## config.mk

```make
export PLATFORM = asap7
export DESIGN_NAME = alu_mc
export DESIGN_NICKNAME = d
export VERILOG_FILES = /design/src/rtl/alu_pkg.sv /design/src/rtl/AddSub.sv /design/src/rtl/alu_mul_seq.sv /design/src/rtl/alu_mc.sv
export SDC_FILE = /design/constraint.sdc
export NUM_CORES = 1
export LEC_CHECK = 0
export BUFFER_PORTS_ARGS = -buffer_cell BUFx4_ASAP7_75t_R
export CORE_MARGIN = 2.5
export CORE_UTILIZATION = 50
export CORNER = BC
export DETAILED_ROUTE_END_ITERATION = 8
export PLACE_DENSITY = 0.71
export SLEW_MARGIN = 20
export SYNTH_ARGS = -nofsm -noshare
export SYNTH_HDL_FRONTEND = slang
export SYNTH_SLANG_ARGS = --single-unit
```

## constraint.sdc

```tcl
# times in ps, capacitances in fF
create_clock -name clk -period 430 [get_ports clk]
set_input_delay 86 -clock clk [delete_from_list [all_inputs] [get_ports clk]]
set_output_delay 86 -clock clk [all_outputs]
set_load 0.5 [all_outputs]
```

## src/rtl/alu_pkg.sv

```systemverilog
// Shared opcode, FSM-state and flag-index definitions for the multi-cycle ALU.
package alu_pkg;

  localparam logic [2:0] OP_ADD = 3'b000;
  localparam logic [2:0] OP_SUB = 3'b001;
  localparam logic [2:0] OP_AND = 3'b010;
  localparam logic [2:0] OP_NOT = 3'b011;
  localparam logic [2:0] OP_MUL = 3'b100;
  localparam logic [2:0] OP_LSL = 3'b101;
  localparam logic [2:0] OP_LSR = 3'b110;
  localparam logic [2:0] OP_ASR = 3'b111;

  localparam logic [1:0] ST_IDLE = 2'd0;
  localparam logic [1:0] ST_BUSY = 2'd1;
  localparam logic [1:0] ST_DONE = 2'd2;

  localparam int unsigned FLG_Z = 0;
  localparam int unsigned FLG_N = 1;
  localparam int unsigned FLG_V = 2;

endpackage

```

## src/rtl/AddSub.sv

```systemverilog
// Two's-complement adder/subtractor with signed-overflow detection.
module AddSub #(
  parameter int WIDTH = 16
) (
  input  logic [WIDTH-1:0] a,
  input  logic [WIDTH-1:0] b,
  input  logic             sub,
  output logic [WIDTH-1:0] sum,
  output logic             ovf
);

  logic [WIDTH-1:0] b_eff;

  assign b_eff = sub ? ~b : b;
  assign sum   = a + b_eff + WIDTH'(sub);
  // Overflow when both effective operands agree in sign but the sum does not.
  assign ovf   = (a[WIDTH-1] == b_eff[WIDTH-1]) && (sum[WIDTH-1] != a[WIDTH-1]);

endmodule

```

## src/rtl/alu_mul_seq.sv

```systemverilog
// Sequential shift-add unsigned multiplier: one partial product per cycle, WIDTH steps.
module alu_mul_seq #(
  parameter int WIDTH = 16
) (
  input  logic             clk,
  input  logic             rst_n,
  input  logic             start_i,
  input  logic [WIDTH-1:0] a_i,
  input  logic [WIDTH-1:0] b_i,
  output logic             done_o,
  output logic [WIDTH-1:0] lo_o,
  output logic [WIDTH-1:0] hi_o
);

  localparam int CW = $clog2(WIDTH);

  logic [2*WIDTH-1:0] acc_q, mcand_q, acc_d;
  logic [WIDTH-1:0]   mplier_q;
  logic [CW-1:0]      cnt_q;
  logic               busy_q;

  // done_o flags the cycle of the final step; the product it exposes already
  // includes that step so the caller can register it on the same edge.
  assign acc_d        = acc_q + (mplier_q[0] ? mcand_q : '0);
  assign done_o       = busy_q && (cnt_q == CW'(WIDTH - 1));
  assign {hi_o, lo_o} = acc_d;

  always_ff @(posedge clk or negedge rst_n) begin
    if (!rst_n) begin
      acc_q    <= '0;
      mcand_q  <= '0;
      mplier_q <= '0;
      cnt_q    <= '0;
      busy_q   <= 1'b0;
    end else if (start_i) begin
      acc_q    <= '0;
      mcand_q  <= {{WIDTH{1'b0}}, a_i};
      mplier_q <= b_i;
      cnt_q    <= '0;
      busy_q   <= 1'b1;
    end else if (busy_q) begin
      acc_q    <= acc_d;
      mcand_q  <= mcand_q << 1;
      mplier_q <= mplier_q >> 1;
      cnt_q    <= cnt_q + 1'b1;
      if (done_o) busy_q <= 1'b0;
    end
  end

endmodule

```

## src/rtl/alu_mc.sv

```systemverilog
// Multi-cycle ALU: single-cycle ADD/SUB/AND/NOT/shifts, WIDTH-cycle MUL, registered result + flags.
module alu_mc
  import alu_pkg::*;
#(
  parameter int WIDTH = 16,
  parameter int SHW   = $clog2(WIDTH)
) (
  input  logic             clk,
  input  logic             reset_n,
  input  logic             in_valid,
  output logic             in_ready,
  input  logic [WIDTH-1:0] Ain,
  input  logic [WIDTH-1:0] Bin,
  input  logic [2:0]       ALUop,
  output logic             out_valid,
  input  logic             out_ready,
  output logic [WIDTH-1:0] out,
  output logic [2:0]       Z
);

  logic [1:0]       state_q, state_d;
  logic [WIDTH-1:0] out_q, out_d;
  logic [2:0]       z_q, z_d;

  logic             accept, mul_start, mul_done;
  logic [WIDTH-1:0] mul_lo, mul_hi;
  logic [WIDTH-1:0] as_sum;
  logic             as_ovf;
  logic [SHW-1:0]   amt;
  logic [WIDTH-1:0] res;
  logic             res_v;

  function automatic logic [2:0] flags(input logic [WIDTH-1:0] r, input logic v);
    logic [2:0] f;
    f        = '0;
    f[FLG_Z] = (r == '0);
    f[FLG_N] = r[WIDTH-1];
    f[FLG_V] = v;
    return f;
  endfunction

  assign amt       = Bin[SHW-1:0];
  assign in_ready  = (state_q == ST_IDLE) || ((state_q == ST_DONE) && out_ready);
  assign out_valid = (state_q == ST_DONE);
  assign accept    = in_valid && in_ready;
  assign mul_start = accept && (ALUop == OP_MUL);
  assign out       = out_q;
  assign Z         = z_q;

  AddSub #(.WIDTH(WIDTH)) u_addsub (
    .a   (Ain),
    .b   (Bin),
    .sub (ALUop == OP_SUB),
    .sum (as_sum),
    .ovf (as_ovf)
  );

  alu_mul_seq #(.WIDTH(WIDTH)) u_mul (
    .clk     (clk),
    .rst_n   (reset_n),
    .start_i (mul_start),
    .a_i     (Ain),
    .b_i     (Bin),
    .done_o  (mul_done),
    .lo_o    (mul_lo),
    .hi_o    (mul_hi)
  );

  always_comb begin
    res   = '0;
    res_v = 1'b0;
    case (ALUop)
      OP_ADD:  begin res = as_sum; res_v = as_ovf; end
      OP_SUB:  begin res = as_sum; res_v = as_ovf; end
      OP_AND:  res = Ain & Bin;
      OP_NOT:  res = ~Bin;
      OP_LSL:  res = Ain << amt;
      OP_LSR:  res = Ain >> amt;
      OP_ASR:  res = $signed(Ain) >>> amt;
      default: res = '0;
    endcase
  end

  // An accept from DONE behaves exactly like one from IDLE, overriding the drain to IDLE.
  always_comb begin
    state_d = state_q;
    out_d   = out_q;
    z_d     = z_q;
    case (state_q)
      ST_IDLE: ;
      ST_BUSY: begin
        if (mul_done) begin
          state_d = ST_DONE;
          out_d   = mul_lo;
          z_d     = flags(mul_lo, |mul_hi);
        end
      end
      ST_DONE: if (out_ready) state_d = ST_IDLE;
      default: state_d = ST_IDLE;
    endcase
    if (accept) begin
      if (ALUop == OP_MUL) begin
        state_d = ST_BUSY;
      end else begin
        state_d = ST_DONE;
        out_d   = res;
        z_d     = flags(res, res_v);
      end
    end
  end

  always_ff @(posedge clk or negedge reset_n) begin
    if (!reset_n) begin
      state_q <= ST_IDLE;
      out_q   <= '0;
      z_q     <= '0;
    end else begin
      state_q <= state_d;
      out_q   <= out_d;
      z_q     <= z_d;
    end
  end

endmodule
```

==> results of run 1 <==
==> how the worst max path moves through the flow <==
stage          slack, ps  cells past startpoint               from  endpoint
3_5_place_dp          24                     15           ALUop[2]      Z[0]
2_1_floorplan         -4                     20  u_mul.mplier_q[0]      Z[2]
5_1_grt               32                     12   u_mul.mcand_q[0]      Z[2]
3_3_place_gp          26                     15           ALUop[2]      Z[0]
4_1_cts               40                     12   u_mul.mcand_q[0]      Z[2]
6_report              35                     11  u_mul.mplier_q[0]      Z[2]
==> synthesized netlist by cell type, drive strengths merged, types with 12 or more instances <==
cell / instances / area share [%]
AOI211: 20 / 1.8
AO21: 139 / 6.1
AND2: 86 / 3.8
OR5: 26 / 1.5
NAND2: 113 / 5.0
AND4: 31 / 1.6
OR4: 42 / 2.2
OR2: 51 / 2.2
OAI21: 40 / 2.4
OA22: 19 / 1.4
MAJ: 20 / 1.3
NOR2: 83 / 3.7
AOI21: 32 / 1.9
OA21: 69 / 3.5
BUF: 156 / 6.0
OR3: 82 / 3.6
AO211: 14 / 1.6
DFFASRHQN: 105 / 20
INV: 126 / 2.8
AO31: 20 / 2.4
AO221: 12 / 0.88
OA211: 109 / 6.4
XNOR2: 103 / 8.3
XOR2: 12 / 0.97
AND3: 52 / 2.3
==> cell usage in the layout (no fill, tap or decap), types with 8 or more instances in the layout <==
master and count:
NOR3x1 8, BUFx4 68, OR4x1 42, OR3x1 82
OA211x2 109, BUFx3 30, NAND2x1 113, AND5x1 9
AOI211x1 20, AO32x1 8, AND2x2 86, XOR2x2 12
MAJx2 20, AO31x2 20, OA21x2 69, AND4x1 31
DFFASRHQNx1 105, OR5x1 26, AND3x1 52, OA22x2 19
TIEHIx1 105, AO221x1 12, AO21x1 139, XNOR2x2 103
OAI21x1 40, OR2x2 51, OA31x2 11, AOI21x1 32
AO211x2 14, INVx1 125, AO33x2 11, NOR2x1 83
==> cell families after synthesis <==
family / after synthesis
flops: 105
other cells: 1
fa+ha+maj: 22
buf+inv: 282
compound gates: 529
simple gates: 588
xor+xnor: 115
==> registers in the layout, indices dropped and copies added (netlist names) <==
name and count:
state_q 2, u_mul.cnt_q 4, Z 2, u_mul.acc_q 32, out 16, u_mul.mplier_q 16
u_mul.mcand_q 32, u_mul.busy_q 1
==> area by class of cell <==
| cell class | count | area share, % |
|---|---|---|
| clock buffers | 12 | 0.7515 |
| tie cells | 105 | 2.212 |
| inverters | 126 | 2.662 |
| clock inverters | 4 | 0.4214 |
| repair buffers | 96 | 4.740 |
| well taps | 146 | 2.051 |
| flip-flops and latches | 105 | 19.17 |
| multi-input cells | 1254 | 67.99 |
==> routing by layer <==
metal | GRT usage [%] | vias up | wire length, um
M7 | 0 | - | 0
M6 | 0 | 0 | 0
M5 | 1.306 | 0 | 89
M4 | 2.539 | 87 | 581
M3 | 19.56 | 1151 | 2524
M2 | 22.03 | 9112 | 1837
M1 | - | 5911 | -
==> power by group through the flow <==
stage	clock network, mW	registers (mW)	logic (mW)
final	0.241	0.943	3.38
after global routing	0.255	0.961	3.49
after CTS	0.243	0.941	3.35
after detailed placement	0	0.953	3.34
after global placement	0	0.948	3.32
after floorplan	0	0.714	3.32
==> out/summary.txt, run 1 <==
status: complete, no violations
Clock Latency Late Sink: 54 ps
capture point of the worst reg-to-reg path: Z[2]
Syn Inst Count: 1642
Die Y: 24.92 um
Fin Clk Skew: 4.645 ps
max-cap viol count: 0
Mapped Area: 198.4 um2
Fill cells: 2129
#FFs+latches synth: 105
CORE AREA: 391.7 um2
Avg WL per Cell: 2.723 um
fin cells: 1848
hold slack final: 42.96 ps
Hold Buf Count CTS: 0
internal power: 2.541 mW
Setup Buffers After CTS: 0
CP most frequent cell: OR5x1
GP Congestion: 0.6250
startpoint types: flip-flop
clk slew on worst S/H paths: 25 ps
setup ws final: 35.22 ps
Post-Place Cells: 1831
total power: 4.559 mW
Crit path max-delay family: simple AND/OR/NAND/NOR gates
Tcrit/Tclk final: 91.81%
Via Count: 16261
maximum clock rate: 2533 MHz
Setup Slack @ Placement: 23.88 ps
Worst EP required: 481 ps
peak supply drop: 6.446 mV
endpoints failing hold: 0
reg2reg start: u_mul.mplier_q[0]
total CTS buffers: 9
simple-gate share of the synthesized area: 27.46%
Crit-path slowest cell: DFFASRHQNx1
library cells used by synthesis: 44
R2R depth: 11
largest family of logic cells by synthesized area: compound AO/OA/AOI/OAI gates
input/output buffers: 59
Lkg Pwr: 123.0 nW
share of cells above drive strength 1: 38.19%
XOR/XNOR share of the synthesized area: 9.297%
Nets: 1738
FF/Latch Area: 39.80 um2
combinational fraction of design power: 74.0%
ys async rst share: 100.0%
Flop pwr share: 20.7%
Data arrival, critical path: 446 ps
YS warnings: 1
residual overflow from global routing: 0
DP HPWL: 3828 um
Die Span X: 24.92 um
GRT Overall Usage: 9.411%
prevailing post-synth register cell: DFFASRHQNx1
post-synthesis compound-gate area fraction: 32.87%
CTS tree: built
Slew HR: 43.18%
Starting DRT DRC Count: 450
Worst-Margin Slew: 181.8 ps
crit-path cells: BUFx3, BUFx6f, OR5x1, AO33x2, OR5x1, NOR3x1, OR3x1, AO221x1, XOR2x2, OR5x1, OA21x2
Tmin final: 394.8 ps
post-synthesis adder-cell area fraction: 1.529%
Final Cell Area: 207.6 um2
Initial Util: 50.65%
reg-to-reg setup timing slack: 35 ps
post_cts resized: 0
sequential share of the synthesized area: 20.06%
Final ANT Viol Nets: 0
Clock Tree Root: BUFx4
HP Class: input pin to asynchronous set/reset pin
multi-input logic area: 141.1 um2
first-pass GRT wire length: 7627 um
Remaining DRCs: 0
FP Rows: 73
DR pass1 iterations: 4
IO Pins: 60
Setup Viol. Count Final: 0
CTS Sinks: 105
RSZ-0062 raised after global routing: false
crit path kind: flip-flop to flip-flop
pwr dens: 21960 nW/um2
vias in the first global route: 13837
Util after Layout: 53.00%
Sw Share: 44.26%
P_sw: 2.018 mW
Vias/cell: 8.799
Ant. Diodes: 0
largest net degree at the start of global routing: 106
synth-to-layout area growth: 4.653%
total negative setup slack: 0 ps
Area after DPL: 204.8 um2
Clock Path Buffers: 2
Max FO, Critical Path: 58
Critical path buffers and inverters: 2
Clk pwr share: 5.3%
Mapped Avg Cell Area: 0.1208 um2
endpoint type of the worst setup path: flip-flop
Final Max Slew Viols: 0
final WL: 5032 um
Max H-tree Level: 3
max incr delay on CP: 49 ps
DIE AREA: 620.9 um2
No activity file was read; power rests on OpenSTA's default activity.
==> run 2, diff against run 1 <==
--- a/config.mk
+++ b/config.mk
@@ -10,7 +10,7 @@
 export CORE_UTILIZATION = 50
 export CORNER = BC
 export DETAILED_ROUTE_END_ITERATION = 8
-export PLACE_DENSITY = 0.71
+export PLACE_DENSITY = 0.78
 export SLEW_MARGIN = 20
 export SYNTH_ARGS = -nofsm -noshare
 export SYNTH_HDL_FRONTEND = slang
==> out/summary.txt, run 2 (synthesis gave the netlist of run 1 again) <==
Data arrival, critical path: 449 ps (+2 ps)
Setup Viol. Count Final: 0 (unchanged)
DP HPWL: 3726 um (-2.7%)
FF/Latch Area: 39.80 um2 (unchanged)
fin cells: 1846 (-0.11%)
Ant. Diodes: 0 (unchanged)
internal power: 2.506 mW (-1.4%)
CTS tree: built
input/output buffers: 59 (unchanged)
Avg WL per Cell: 2.669 um (-2.0%)
Via Count: 16091 (-1.0%)
vias in the first global route: 13823 (-0.10%)
CP most frequent cell: OR5x1
Setup Buffers After CTS: 0 (unchanged)
Final ANT Viol Nets: 0 (unchanged)
hold slack final: 40.30 ps (-2.660 ps)
total CTS buffers: 9 (unchanged)
HP Class: input pin to asynchronous set/reset pin
Slew HR: 52.92% (+9.7 points)
Clock Tree Root: BUFx4
status: complete, no violations
Worst EP required: 481 ps (about the same)
Worst-Margin Slew: 150.6 ps (-31.19 ps)
clk slew on worst S/H paths: 29 ps (+3 ps)
max incr delay on CP: 50 ps (+2 ps)
endpoints failing hold: 0 (unchanged)
GP Congestion: 0.6362 (+1.8%)
Clock Path Buffers: 2 (unchanged)
Nets: 1736 (-0.12%)
synth-to-layout area growth: 4.645% (about the same)
DIE AREA: 620.9 um2 (unchanged)
commonest cells after routing, fill and taps aside: AO21x1, INVx1, NAND2x1
Tmin final: 397.9 ps (+3.144 ps)
Fin Clk Skew: 5.311 ps (+0.6656 ps)
Final Max Slew Viols: 0 (unchanged)
Crit path max-delay family: simple AND/OR/NAND/NOR gates
Lkg Pwr: 122.5 nW (-0.37%)
Remaining DRCs: 0 (unchanged)
peak supply drop: 7.572 mV (+17%)
share of cells above drive strength 1: 38.12% (-0.073 points)
Die Y: 24.92 um (unchanged)
pwr dens: 21850 nW/um2 (-0.52%)
DR pass1 iterations: 4 (unchanged)
GRT Overall Usage: 9.179% (-0.23 points)
final WL: 4927 um (-2.1%)
FP Rows: 73 (unchanged)
Die Span X: 24.92 um (unchanged)
Vias/cell: 8.717 (-0.94%)
Crit-path slowest cell: DFFASRHQNx1
max-cap viol count: 0 (unchanged)
RSZ-0062 raised after global routing: false
largest net degree at the start of global routing: 106 (unchanged)
Max H-tree Level: 3 (unchanged)
Sw Share: 44.75% (+0.48 points)
Max FO, Critical Path: 71 (+22%)
post_cts resized: 0 (unchanged)
most common cell after layout, fill and taps aside: AO21x1
Starting DRT DRC Count: 553 (+23%)
Post-Place Cells: 1829 (-0.11%)
Critical path buffers and inverters: 2 (unchanged)
Fill cells: 2019 (-5.2%)
multi-input logic area: 141.1 um2 (unchanged)
Clock Latency Late Sink: 55 ps (+2 ps)
Util after Layout: 53.00% (about the same)
total negative setup slack: 0 ps (unchanged)
Flop pwr share: 20.9% (+0.2 points)
CORE AREA: 391.7 um2 (unchanged)
startpoint types: flip-flop
Clk pwr share: 4.8% (-0.5 points)
Initial Util: 50.65% (unchanged)
CTS Sinks: 105 (unchanged)
maximum clock rate: 2513 MHz (-0.79%)
residual overflow from global routing: 0 (unchanged)
crit-path cells: BUFx3, BUFx6f, OR5x1, AO33x2, OR5x1, NOR3x1, OR3x1, AO221x1, XOR2x2, OR5x1, OA21x2
first-pass GRT wire length: 7451 um (-2.3%)
Top Registers: u_mul.acc_q x32, u_mul.mcand_q x32
Tcrit/Tclk final: 92.54% (+0.73 points)
P_sw: 2.029 mW (+0.56%)
Hold Buf Count CTS: 0 (unchanged)
endpoint type of the worst setup path: flip-flop
crit path kind: flip-flop to flip-flop
IO Pins: 60 (unchanged)
combinational fraction of design power: 74.3% (+0.3 points)
==> run 2: area by class of cell <==
type	count	share of cell area, %
Tap cell	146	2.051
Timing Repair Buffer	94	4.685
Inverter	126	2.662
Clock inverter	7	0.7796
Clock buffer	9	0.4425
Multi-Input combinational cell	1254	67.99
Sequential cell	105	19.17
Tie cell	105	2.212
==> run 2: routing by layer <==
metal	up-vias	track usage [%]	routed length (um)
M1	5907	-	-
M3	1195	18.87	2445
M7	-	0	0
M6	0	0	0
M4	104	2.689	678
M5	0	1.657	108
M2	8885	21.19	1695
==> run 2: worst reg2reg max path: stages (launching register included) <==
cell and delay (ps):
DFFASRHQNx1 50, BUFx3 21, BUFx6f 24, OR5x1 87
AO33x2 41, OR5x1 38, NOR3x1 21, OR3x1 20
AO221x1 19, XOR2x2 21, OR5x1 34, OA21x2 18
==> run 2: final timing paths <==
| check | start | end | slack (ps) | cells after the start |
|---|---|---|---|---|
| max | u_mul.mplier_q[0] | Z[2] | 32 | 11 |
| min | reset_n | u_mul.mcand_q[21] | 40 | 1 |
| max reg2reg | u_mul.mplier_q[0] | Z[2] | 32 | 11 |
| min reg2reg | out[0] | out[0] | 47 | 1 |
| max in group asynchronous | reset_n | u_mul.acc_q[5] | 290 | 2 |
| min in group clk | out[0] | out[0] | 47 | 1 |
==> run 2: stage by stage <==
step	area [um2]	total power, mW	setup slack, ps
after floorplan	203.9	4.039	-3.602
after global placement	204.7	4.247	24.98
after detailed placement	204.7	4.280	19.54
after CTS	207.3	4.500	42.97
after global routing	207.6	4.674	32.44
final	207.6	4.535	32.08
==> run 2: power by group through the flow <==
stage / logic [mW] / registers [mW] / clock network, mW
floorplan: 3.32 / 0.714 / 0
global placement: 3.30 / 0.951 / 0
detailed placement: 3.32 / 0.957 / 0
CTS: 3.34 / 0.945 / 0.220
global route: 3.48 / 0.965 / 0.231
finish: 3.37 / 0.948 / 0.219
==> run 3, diff against run 2 <==
--- a/config.mk
+++ b/config.mk
@@ -6,11 +6,11 @@
 export NUM_CORES = 1
 export LEC_CHECK = 0
 export BUFFER_PORTS_ARGS = -buffer_cell BUFx4_ASAP7_75t_R
-export CORE_MARGIN = 2.5
 export CORE_UTILIZATION = 50
 export CORNER = BC
 export DETAILED_ROUTE_END_ITERATION = 8
 export PLACE_DENSITY = 0.78
+export RECOVER_POWER = 25
 export SLEW_MARGIN = 20
 export SYNTH_ARGS = -nofsm -noshare
 export SYNTH_HDL_FRONTEND = slang
==> constraint.sdc (replaced) <==
# times in ps, capacitances in fF
create_clock -name clk -period 350 [get_ports clk]
set_input_delay 70 -clock clk [delete_from_list [all_inputs] [get_ports clk]]
set_output_delay 70 -clock clk [all_outputs]
set_load 0.5 [all_outputs]
==> out/summary.txt, run 3 (synthesis gave the netlist of run 1 again) <==
startpoint types: flip-flop
commonest cells after routing, fill and taps aside: BUFx3, AO21x1, INVx1
Clock Tree Root: BUFx4
Clock Latency Late Sink: 54 ps (about the same)
CP startpoint: u_mul.mplier_q[0]
Clock Path Buffers: 2 (unchanged)
CTS Sinks: 105 (unchanged)
largest net degree at the start of global routing: 74 (-30%)
max incr delay on CP: 49 ps (about the same)
final WL: 4986 um (+1.2%)
Crit path max-delay family: simple AND/OR/NAND/NOR gates
GP Congestion: 0.6584 (+3.5%)
input/output buffers: 59 (unchanged)
Remaining DRCs: 0 (unchanged)
Max H-tree Level: 3 (unchanged)
R2R depth: 11 (unchanged)
Hold Buf Count CTS: 0 (unchanged)
peak supply drop: 11.11 mV (+47%)
Data arrival, critical path: 406 ps (-42 ps)
Tcrit/Tclk final: 101.2% (+8.7 points)
endpoint type of the worst setup path: flip-flop
Clk pwr share: 4.4% (-0.4 points)
RSZ-0062 raised after global routing: true
setup ws final: -4.248 ps (-36.33 ps)
Die Span X: 21.92 um (-12%)
combinational fraction of design power: 78.5% (+4.2 points)
CORE AREA: 391.7 um2 (unchanged)
DP HPWL: 3912 um (+5.0%)
CP most frequent cell: OR5x1
Max FO, Critical Path: 22 (-69%)
synth-to-layout area growth: 11.61%
internal power: 3.438 mW (+37%)
FF/Latch Area: 39.80 um2 (unchanged)
Slew HR: 0.9724% (-52 points)
CTS tree: built
Worst path depth: 11 (unchanged)
Fin Clk Skew: 5.589 ps (+0.2780 ps)
DIE AREA: 480.4 um2 (-23%)
share of cells above drive strength 1: 43.56% (+5.4 points)
Fill cells: 2042 (+1.1%)
vias in the first global route: 14858 (+7.5%)
Ant. Diodes: 0 (unchanged)
IO Pins: 60 (unchanged)
FP Rows: 73 (unchanged)
P_sw: 2.596 mW (+28%)
hold slack final: 34.48 ps (-5.819 ps)
Final Max Slew Viols: 0 (unchanged)
status: complete, but fails checks
crit path to: Z[2]
Sw Share: 43.02% (-1.7 points)
crit-path cells: BUFx3, BUFx6f, OR5x1, AO33x2, OR5x1, NOR3x1, OR3x1, AO221x1, XOR2x2, OR5x1, OA21x2
endpoints failing hold: 0 (unchanged)
GRT Overall Usage: 12.23% (+3.1 points)
total power: 6.034 mW (+33%)
failing checks: setup timing
HP Class: input pin to flip-flop
pwr dens: 27250 nW/um2 (+25%)
Flop pwr share: 17.2% (-3.7 points)
Nets: 1893 (+9.0%)
Avg WL per Cell: 2.489 um (-6.7%)
Via Count: 16833 (+4.6%)
maximum clock rate: 2823 MHz (+12%)
max-cap viol count: 0 (unchanged)
Starting DRT DRC Count: 397 (-28%)
Lkg Pwr: 135.7 nW (+11%)
Vias/cell: 8.404 (-3.6%)
clk slew on worst S/H paths: 28 ps (about the same)
Final ANT Viol Nets: 0 (unchanged)
Die Y: 21.92 um (-12%)
reg2reg start: u_mul.mplier_q[0]
most common cell after layout, fill and taps aside: BUFx3
multi-input logic area: 141.2 um2 (about the same)
residual overflow from global routing: 0 (unchanged)
Setup Viol. Count Final: 2 (+2)
Worst EP required: 402 ps (-79 ps)
crit path kind: flip-flop to flip-flop
capture point of the worst reg-to-reg path: Z[2]
Setup Slack @ Placement: -31.29 ps (-50.84 ps)
Critical path buffers and inverters: 2 (unchanged)
Tmin final: 354.2 ps (-43.67 ps)
Initial Util: 50.65% (unchanged)
Top Registers: u_mul.acc_q x32, u_mul.mcand_q x32
Worst-Margin Slew: 316.9 ps (+166.2 ps)
first-pass GRT wire length: 7618 um (+2.2%)
DR pass1 iterations: 4 (unchanged)
total CTS buffers: 9 (unchanged)
reg-to-reg setup timing slack: -4 ps (-36 ps)
Crit-path slowest cell: DFFASRHQNx1
-- run 3: cell types whose count changed in the layout (fill, tap and decap cells not counted), moves of 2 or more --
cell | before | now
BUFx6f | 7 | 15
AO21x1 | 139 | 137
AO21x2 | 0 | 2
BUFx2 | 0 | 3
BUFx3 | 27 | 175
-- run 3: repair_timing --
| item | 4_1_cts | 5_1_grt |
|---|---|---|
| gates resized for setup | 5 | 2 |
| pin swaps | 10 | 5 |
| setup endpoints to repair | 5 | 6 |
| setup buffers | 3 | 1 |
-- run 3: layer usage --
metal	vias up	wire, um	global-route usage (%)	share of wire, %
M7	-	0	0	0
M6	0	9	0	0.18
M5	6	154	2.980	3.1
M4	136	605	2.504	12
M3	1293	2527	25.89	51
M2	9177	1689	27.89	34
M1	6221	-	-	-
-- run 3: tightest hold or removal path, stage by stage --
cell    delay (ps)
BUFx4           15
NOR2x1           6
AO21x1          13
-- run 3: power by group through the flow --
stage,Combinational [mW],Clock [mW],Sequential [mW]
4_1_cts,4.69,0.266,1.03
6_report,4.73,0.265,1.04
3_5_place_dp,4.66,0,1.05
3_3_place_gp,4.62,0,1.04
5_1_grt,4.88,0.279,1.05
2_1_floorplan,4.09,0,0.878
-- run 3: final cells by class --
cell class,instances,share of cell area (%)
tie,105,2.074
multi-input combinational,1254,63.79
tap,146,1.923
inverter,126,2.502
sequential,105,17.98
timing repair buffer,251,10.69
clock buffer,10,0.4478
clock inverter,6,0.5861
-- run 3: how the worst min path moves through the flow --
stage / startpoint / slack (ps) / cells after the start / end
3_5_place_dp: out[0] / 46 / 1 / out[0]
6_report: out_ready / 34 / 3 / state_q[1]
5_1_grt: Bin[7] / 31 / 2 / u_mul.mplier_q[7]
4_1_cts: reset_n / 32 / 1 / u_mul.mcand_q[21]
2_1_floorplan: out[0] / 42 / 1 / out[0]
3_3_place_gp: out[0] / 46 / 1 / out[0]
-- run 3: through the flow --
stage / area [um2] / TNS [ps] / utilization, % / std cells
final: 221.4 / -7.159 / 56.53 / 2003
after global placement: 218.6 / -32.06 / 55.80 / 1983
after CTS: 221.3 / 0 / 56.50 / 2002
after detailed placement: 218.6 / -51.69 / 55.80 / 1983
after global routing: 221.4 / -21.87 / 56.53 / 2003
after floorplan: 203.9 / -796.8 / - / 1746
